===== src/rtl/sense_pkg.sv =====
`default_nettype none
// +------------------------------------------------------------------+
// | sense_pkg                                                        |
// | Shared state type and defaults for the sense pulse controller.   |
// | Revision: 1.0                                                    |
// +------------------------------------------------------------------+
package sense_pkg;

  localparam int DEB_CYCLES_DEF = 4;
  localparam int CNT_W_DEF      = 8;
  localparam int DEB_W          = 8;

  typedef enum logic [1:0] {
    IDLE     = 2'd0,
    DEBOUNCE = 2'd1,
    DRIVE    = 2'd2,
    BLANK    = 2'd3
  } state_t;

endpackage
`default_nettype wire


===== src/rtl/sense_sync2.sv =====
`default_nettype none
// +------------------------------------------------------------------+
// | sense_sync2                                                      |
// | Two-flop synchroniser for a single asynchronous level.           |
// | Revision: 1.0                                                    |
// +------------------------------------------------------------------+
module sense_sync2 (
  input  logic clk,
  input  logic rst,
  input  logic d,
  output logic q
);

  logic meta;

  always_ff @(posedge clk or posedge rst) begin
    if (rst) begin
      meta <= 1'b0;
      q    <= 1'b0;
    end else begin
      meta <= d;
      q    <= meta;
    end
  end

endmodule
`default_nettype wire


===== src/rtl/sense_pulse_ctrl.sv =====
`default_nettype none
// +------------------------------------------------------------------+
// | sense_pulse_ctrl                                                 |
// | Debounces the comparator sense line, then drives the LED for a   |
// | programmable time followed by a blanking interval.               |
// | Optional event counter: define SENSE_EVT_CNT_EN.                 |
// | Revision: 1.0                                                    |
// +------------------------------------------------------------------+
module sense_pulse_ctrl
  import sense_pkg::*;
#(
  parameter int DEB_CYCLES = DEB_CYCLES_DEF,
  parameter int CNT_W      = CNT_W_DEF
) (
  input  logic             clk,
  input  logic             rst,
  input  logic             ena,
  input  logic             cmp_in,
  input  logic [CNT_W-1:0] on_time,
  input  logic [CNT_W-1:0] blank_time,
  input  logic             clr_cnt,
  output logic             led_en,
  output logic             evt_pulse,
  output logic             busy,
  output logic [7:0]       evt_cnt
);

  localparam logic [DEB_W-1:0] DEB_LAST = DEB_W'(DEB_CYCLES - 1);

  logic             cmp_s;
  state_t           state, state_nx;
  logic [DEB_W-1:0] deb_cnt, deb_cnt_nx;
  logic [CNT_W-1:0] timer, timer_nx;
  logic [CNT_W-1:0] on_load, blank_load;

  sense_sync2 u_sync (
    .clk (clk),
    .rst (rst),
    .d   (cmp_in),
    .q   (cmp_s)
  );

  // A zero duration still yields one cycle, so the load value is max(x,1)-1.
  assign on_load    = (on_time    == '0) ? '0 : on_time    - CNT_W'(1);
  assign blank_load = (blank_time == '0) ? '0 : blank_time - CNT_W'(1);

  always_ff @(posedge clk or posedge rst) begin
    if (rst) begin
      state     <= IDLE;
      deb_cnt   <= '0;
      timer     <= '0;
      led_en    <= 1'b0;
      evt_pulse <= 1'b0;
      busy      <= 1'b0;
    end else begin
      state     <= state_nx;
      deb_cnt   <= deb_cnt_nx;
      timer     <= timer_nx;
      led_en    <= (state_nx == DRIVE);
      evt_pulse <= (state == DEBOUNCE) && (state_nx == DRIVE);
      busy      <= (state_nx != IDLE);
    end
  end

  always_comb begin
    state_nx   = state;
    deb_cnt_nx = deb_cnt;
    timer_nx   = timer;
    if (!ena) begin
      state_nx   = IDLE;
      deb_cnt_nx = '0;
      timer_nx   = '0;
    end else begin
      case (state)
        IDLE: begin
          if (cmp_s) begin
            state_nx   = DEBOUNCE;
            deb_cnt_nx = '0;
          end
        end
        DEBOUNCE: begin
          if (!cmp_s) begin
            state_nx = IDLE;
          end else if (deb_cnt == DEB_LAST) begin
            state_nx = DRIVE;
            timer_nx = on_load;
          end else begin
            deb_cnt_nx = deb_cnt + DEB_W'(1);
          end
        end
        DRIVE: begin
          if (timer == '0) begin
            state_nx = BLANK;
            timer_nx = blank_load;
          end else begin
            timer_nx = timer - CNT_W'(1);
          end
        end
        BLANK: begin
          if (timer == '0) begin
            state_nx = IDLE;
          end else begin
            timer_nx = timer - CNT_W'(1);
          end
        end
        default: state_nx = IDLE;
      endcase
    end
  end

`ifdef SENSE_EVT_CNT_EN
  logic [7:0] evt_count;

  // Clear wins over a coincident event; the count sticks at 255.
  always_ff @(posedge clk or posedge rst) begin
    if (rst) begin
      evt_count <= 8'd0;
    end else if (clr_cnt) begin
      evt_count <= 8'd0;
    end else if (evt_pulse && (evt_count != 8'hFF)) begin
      evt_count <= evt_count + 8'd1;
    end
  end

  assign evt_cnt = evt_count;
`else
  logic unused_clr_cnt;
  assign unused_clr_cnt = clr_cnt;
  assign evt_cnt        = 8'd0;
`endif

endmodule
`default_nettype wire


===== config.mk =====
export PLATFORM = asap7
export DESIGN_NAME = sense_pulse_ctrl
export DESIGN_NICKNAME = d
export VERILOG_FILES = /design/src/rtl/sense_pkg.sv /design/src/rtl/sense_sync2.sv /design/src/rtl/sense_pulse_ctrl.sv
export SDC_FILE = /design/constraint.sdc
export NUM_CORES = 1
export LEC_CHECK = 0
export BUFFER_PORTS_ARGS = -buffer_cell BUFx2_ASAP7_75t_R
export CORE_MARGIN = 1
export CORE_UTILIZATION = 55
export CORNER = WC
export DETAILED_ROUTE_END_ITERATION = 6
export PLACE_DENSITY = 0.79
export RECOVER_POWER = 25
export SLEW_MARGIN = 20
export SYNTH_ARGS = -nofsm -noshare
export SYNTH_HDL_FRONTEND = slang
export SYNTH_SLANG_ARGS = --single-unit
export TNS_END_PERCENT = 50

===== constraint.sdc =====
# times in ps, capacitances in fF
create_clock -name clk -period 585 [get_ports clk]
set_clock_uncertainty 10 [all_clocks]
set_input_delay 87.75 -clock clk [delete_from_list [all_inputs] [get_ports clk]]
set_output_delay 87.75 -clock clk [all_outputs]
set_load 1 [all_outputs]

==> impl_metrics.env, run 1 <==
export IMPL_fin_nets=255
export IMPL_hold_slack_ps=25.1
export IMPL_first_global_vias=1744
export IMPL_clockBufferDepth=2
export IMPL_tritoncts="done"
export IMPL_cts_setup_buffers=0
export IMPL_critical_path_class="reg -> reg"
export IMPL_grt_pass1_wl_um=733
export IMPL_cp_max_fo=12
export IMPL_max_freq_mhz=2050
export IMPL_syn_mean_instance_area_um2=0.133
export IMPL_p_leak_uw=0.297
export IMPL_initial_utilization_pct=58.6
export IMPL_wl_um=424
export IMPL_cpMaxStageDelayCell="DFFASRHQNx1"
export IMPL_multi_input_area_um2=14.7
export IMPL_ioPinCount=32
export IMPL_finalSetupTns_ps=0
export IMPL_cts_buffers=3
export IMPL_r2r_setup_slack_ps=96
export IMPL_post_route_min_period_ps=489
export IMPL_wl_m4_um=49
export IMPL_yosys_area_top_type="DFFASRHQNx1"
export IMPL_crit_chain="AND4x2 > NAND2x1 > OR3x2 > AO21x1 > OAI22x1"
export IMPL_tightest_slew_ps=146
export IMPL_vias=1863
export IMPL_first_pass_iters=3
export IMPL_drc=0
export IMPL_syn_cell_area_um2=25.6
export IMPL_worst_slew_margin_rel_pct=54.5
export IMPL_slew_violations=0
export IMPL_m3_length_um=197
export IMPL_setup_slack_ps=96.4
export IMPL_synthCells=193
export IMPL_fillers=269
export IMPL_status="completed"
export IMPL_grt_max_degree=24
export IMPL_viasPerCell=6.63
export IMPL_holdPathEnd="u_sync.meta"
export IMPL_clk_pin_slew_ps=54
export IMPL_hold_start="cmp_in"
export IMPL_dieWidth_um=8.83
export IMPL_ys_ff_latch=23
export IMPL_ir_drop_mv=0.573
export IMPL_wl_per_cell_um=1.51
export IMPL_synth_seq_area_share_pct=34.0
export IMPL_slowest_delay_ps=124
export IMPL_synth_top_area_share_pct=34.0
export IMPL_whs_path_depth=2
export IMPL_rows=24
export IMPL_core_area_um2=43.7
export IMPL_routabilityCongestion=0.507
export IMPL_worstPathRequired_ps=614
export IMPL_hold_viol=0
export IMPL_cts_sinks=23
export IMPL_setup_violations=0
export IMPL_fin_crit_sh_pct=83.5
export IMPL_dp_hpwl_um=339
export IMPL_worstPathArrival_ps=517
export IMPL_placed_area_um2=28.7
export IMPL_r2r_start="timer[1]"
export IMPL_ant_nets=0
export IMPL_yosys_warnings=1
export IMPL_syn_to_final_growth_pct=13.5
export IMPL_endpoint_kind="flop"
export IMPL_ff2ff_path_depth=5
export IMPL_rsz0062_at_grt="no"
export IMPL_synthDistinctLibCells=34
export IMPL_power_density_nw_per_um2=1750
export IMPL_cap_violations=0
export IMPL_dieArea_um2=77.9
export IMPL_cts_root_buffer="BUFx2"
export IMPL_crit_family="simple AND/OR/NAND/NOR gates"
export IMPL_hp_class="in -> reg"
export IMPL_gr_total_overflow=0
export IMPL_port_buffers=22
export IMPL_drtIter0Drc=21
export IMPL_regArea_um2=8.72
export IMPL_fp_dieH_um=8.83
export IMPL_diodes=0
export IMPL_critical_path_buf_inv_count=0
export IMPL_wl_m2_um=155
export IMPL_track_usage_pct=7.19
export IMPL_drive_gt1_share_pct=31.8
export IMPL_final_cell_area_um2=29.1
export IMPL_htreeDepth=1
export IMPL_fin_total_pwr_uw=50.8
export IMPL_dp_slack_ps=100
export IMPL_rr_endpoint="timer[5]"
export IMPL_insertion_delay_ps=71
export IMPL_synthTopCellsByArea="DFFASRHQNx1, XOR2x2, OAI21x1"
export IMPL_start_kind="flop"
metrics by stage:
step / util (%) / std cells
6_report: 66.5 / 281
5_1_grt: 66.5 / 281
4_1_cts: 66.5 / 281
3_5_place_dp: 65.7 / 276
3_3_place_gp: 65.7 / 276
2_1_floorplan: - / 222
cells in the final DEF, fill, tap and decap left out, types with 8 or more instances in the layout:
cell type    instances
BUFx2               30
DFFASRHQNx1         23
TIEHIx1             23
INVx1               14
OR3x1               14
OAI21x1             12
AO21x1              11
NAND2x1              9
AND3x1               9
XOR2x2               9
OA21x2               8
TIELOx1              8
state kept, by name, indices dropped and copies added (netlist names):
signal       count
busy             1
deb_cnt          8
evt_pulse        1
led_en           1
state            2
timer            8
u_sync.meta      1
u_sync.q         1
per-layer routing:
| layer | track usage (%) | share of wire, % | vias to the layer above |
|---|---|---|---|
| M6 | 0 | 0 | 0 |
| M7 | 0 | 0 | - |
| M3 | 13.0 | 46 | 119 |
| M4 | 2.77 | 12 | 22 |
| M1 | - | - | 733 |
| M5 | 2.51 | 5.4 | 0 |
| M2 | 17.0 | 37 | 989 |
cell families (layout without fill, tap and decap cells):
group	after synthesis	in the layout	synth area share, %
AO/OA/AOI/OAI	58	58	26.7
flip-flops	23	23	34.0
buffers and inverters	35	46	8.47
other	2	31	0.341
AND/OR/NAND/NOR	66	66	24.8
XOR/XNOR	9	9	5.63
repair_timing:
| item | in CTS | in global routing |
|---|---|---|
| hold endpoints to repair | 1 | 0 |
| gates resized for setup | 0 | 0 |
| hold buffers | 1 | 0 |
synth_stat cells:
| master | number |
|---|---|
| AO32x1 | 4 |
| OA211x2 | 4 |
| NOR2x1 | 5 |
| OAI22x1 | 7 |
| INVx2 | 1 |
| AND3x1 | 9 |
| AND4x2 | 1 |
| OAI21x1 | 12 |
| XOR2x2 | 9 |
| DFFASRHQNx1 | 23 |
| BUFx2 | 18 |
| OR2x2 | 6 |
| OA22x2 | 4 |
| AOI21x1 | 5 |
| AO21x2 | 1 |
| INVx5 | 1 |
| AND5x1 | 2 |
| INVx1 | 14 |
| NAND2x1 | 9 |
| OR3x2 | 1 |
| AND2x2 | 5 |
| OR4x1 | 6 |
| BUFx3 | 1 |
| TIEHIx1 | 1 |
| NAND3x1 | 1 |
| OR5x1 | 3 |
| NAND3x2 | 1 |
| AND4x1 | 3 |
| AO21x1 | 11 |
| OA21x2 | 8 |
| OR3x1 | 14 |
| TIELOx1 | 1 |
| AO31x2 | 1 |
| OA31x2 | 1 |
cell type report:
| class | count | area share [%] |
|---|---|---|
| sequential | 23 | 30.0 |
| multi-input combinational | 133 | 50.4 |
| timing repair buffer | 26 | 6.51 |
| tie | 31 | 4.66 |
| clock buffer | 4 | 1.00 |
| tap | 48 | 4.81 |
| inverter | 16 | 2.66 |
worst register-to-register path: cells and delay by family (launching register included):
kind | cells | stage delay, ps
AOI/OAI and AO/OA | 2 | 117
DFF | 1 | 124
and+or+nand+nor | 3 | 206
where the power goes:
group | switching, µW | total, µW | internal [µW]
clock | 10.1 | 15.5 | 5.43
sequential | 0.419 | 21.8 | 21.3
combinational | 7.28 | 13.5 | 6.01
total | 17.8 | 50.8 | 32.8
how the worst max path moves through the flow:
stage / startpoint / end / cells after the start
after global routing: timer[1] / timer[5] / 5
after detailed placement: timer[1] / timer[1] / 5
final: timer[1] / timer[5] / 5
after floorplan: deb_cnt[1] / deb_cnt[4] / 7
after global placement: timer[1] / timer[0] / 5
after CTS: timer[1] / timer[5] / 5
No activity file was read; power rests on OpenSTA's default activity.
==> run 2: changes to the inputs <==
- CORE_UTILIZATION: 55 -> 52
- PLACE_DENSITY: 0.79 -> 0.78
- clock period: 585 -> 430 ps (I/O delays scaled with it)
==> run 2 against run 1 <==
- cell count up 10%
- non-clock buffer count up 26
- die area rose by 4.4%
- core utilization fell by 0.36 points
- critical path type unchanged
==> impl_metrics.env, run 2 (synthesis results as in run 1) <==
export IMPL_htreeDepth=1
export IMPL_dieArea_um2=81.4
export IMPL_cts_root_buffer="BUFx2"
export IMPL_rsz0062_at_grt="no"
export IMPL_whs_path_depth=2
export IMPL_fin_crit_sh_pct=96.3
export IMPL_cap_violations=0
export IMPL_hp_class="in -> reg"
export IMPL_port_buffers=22
export IMPL_syn_to_final_growth_pct=21.3
export IMPL_routabilityCongestion=0.517
export IMPL_track_usage_pct=7.32
export IMPL_setup_violations=0
export IMPL_core_area_um2=47.0
export IMPL_critical_path_class="reg -> reg"
export IMPL_drive_gt1_share_pct=39.0
export IMPL_worstPathRequired_ps=496
export IMPL_cts_sinks=23
export IMPL_use_m3_pct=15.8
export IMPL_slowest_delay_ps=101
export IMPL_slew_violations=0
export IMPL_tritoncts="done"
export IMPL_clk_pin_slew_ps=62
export IMPL_hold_start="ena"
export IMPL_viasPerCell=6.29
export IMPL_status="completed"
export IMPL_fin_total_pwr_uw=71.4
export IMPL_rr_endpoint="timer[5]"
export IMPL_insertion_delay_ps=75
export IMPL_cpMaxStageDelayCell="DFFASRHQNx1"
export IMPL_vias=1945
export IMPL_cts_buffers=3
export IMPL_critical_path_buf_inv_count=2
export IMPL_r2r_setup_slack_ps=16
export IMPL_clockBufferDepth=2
export IMPL_max_freq_mhz=2420
export IMPL_gr_total_overflow=0
export IMPL_busiest_layer="M3"
export IMPL_ir_drop_mv=0.875
export IMPL_largestRegisters="deb_cnt: 8 flops, timer: 8 flops, state: 2 flops"
export IMPL_wl_um=463
export IMPL_grt_max_degree=24
export IMPL_use_m2_pct=14.9
export IMPL_regArea_um2=8.72
export IMPL_initial_utilization_pct=54.5
export IMPL_grt_pass1_wl_um=764
export IMPL_fillers=276
export IMPL_diodes=0
export IMPL_final_util_pct=66.2
export IMPL_multi_input_area_um2=14.7
export IMPL_dieWidth_um=9.02
export IMPL_worst_slew_margin_rel_pct=50.0
export IMPL_wl_per_cell_um=1.50
export IMPL_endpoint_kind="flop"
export IMPL_rows=25
export IMPL_worstPathArrival_ps=480
export IMPL_first_pass_iters=4
export IMPL_start_kind="flop"
export IMPL_fin_cells=309
export IMPL_holdPathEnd="led_en"
export IMPL_tightest_slew_ps=160
export IMPL_post_route_min_period_ps=414
export IMPL_fp_dieH_um=9.02
export IMPL_numPlacedInstances=303
export IMPL_ant_nets=0
export IMPL_crit_chain="AND4x2 > NAND2x1 > OR3x2 > BUFx2 > NAND3x2 > BUFx3 > OAI22x1"
export IMPL_r2r_start="timer[3]"
export IMPL_drc=0
export IMPL_first_global_vias=1868
export IMPL_cts_setup_buffers=0
export IMPL_fin_nets=281
export IMPL_final_common_cell="BUFx2"
export IMPL_ff2ff_path_depth=7
export IMPL_layout_common_cells="BUFx2, DFFASRHQNx1, TIEHIx1"
export IMPL_crit_family="simple AND/OR/NAND/NOR gates"
export IMPL_drtIter0Drc=17
export IMPL_dp_hpwl_um=373
export IMPL_power_density_nw_per_um2=2300
export IMPL_p_leak_uw=0.337
export IMPL_ioPinCount=32
export IMPL_hold_viol=0
export IMPL_grt_use_m4_pct=1.82
export IMPL_cp_max_fo=7
[run 2: cell count changes in the layout (fill, tap and decap cells not counted)]
cell,before,now
BUFx2,30,53
BUFx3,0,2
AO21x1,11,10
AO21x2,1,2
INVx4,0,1
[run 2: worst max path at each step]
stage	cells past startpoint	startpoint	slack, ps	endpoint
2_1_floorplan	7	timer[0]	-3	timer[7]
3_3_place_gp	6	blank_time[2]	9	timer[6]
3_5_place_dp	6	blank_time[3]	8	timer[6]
4_1_cts	5	deb_cnt[3]	12	timer[1]
5_1_grt	7	timer[2]	3	timer[4]
6_report	7	timer[3]	16	timer[5]
[run 2: area by class of cell]
| cell class | instances | area share (%) |
|---|---|---|
| Sequential cell | 23 | 28.0 |
| Clock inverter | 1 | 0.281 |
| Timing Repair Buffer | 52 | 12.3 |
| Tie cell | 31 | 4.36 |
| Clock buffer | 3 | 0.703 |
| Multi-Input combinational cell | 133 | 47.2 |
| Inverter | 16 | 2.48 |
| Tap cell | 50 | 4.69 |
[run 2: repair_timing]
item                       CTS  global route
hold buffers                 2             0
setup endpoints to repair    0             2
hold endpoints to repair     1             0
gates resized for setup      0             1
[run 2: per-layer routing]
layer	vias to the layer above	wire length, µm
M4	23	41
M7	-	0
M1	785	-
M2	1040	162
M6	0	0
M5	0	24
M3	97	234
[run 2: power breakdown]
| group | switching, µW | leakage (µW) | internal [µW] |
|---|---|---|---|
| clock network | 15.9 | 0.00424 | 6.68 |
| logic | 10.3 | 0.290 | 8.83 |
| registers | 0.382 | 0.0435 | 29.0 |
| total | 26.6 | 0.337 | 44.5 |
[run 2: worst reg2reg max path: stages (launching register included)]
cell	delay, ps
DFFASRHQNx1	101
AND4x2	72
NAND2x1	27
OR3x2	58
BUFx2	40
NAND3x2	36
BUFx3	50
OAI22x1	23
[run 2: stage by stage]
stage / worst slack, ps / TNS [ps] / hold slack [ps] / instance area, µm²
after detailed placement: 8.03 / 0 / 58.1 / 30.6
after floorplan: -2.92 / -4.03 / 35.6 / 27.0
after global routing: 3.48 / 0 / 14.7 / 31.1
after global placement: 8.94 / 0 / 57.3 / 30.6
final: 16.0 / 0 / 16.5 / 31.1
after CTS: 12.1 / 0 / 15.6 / 31.1
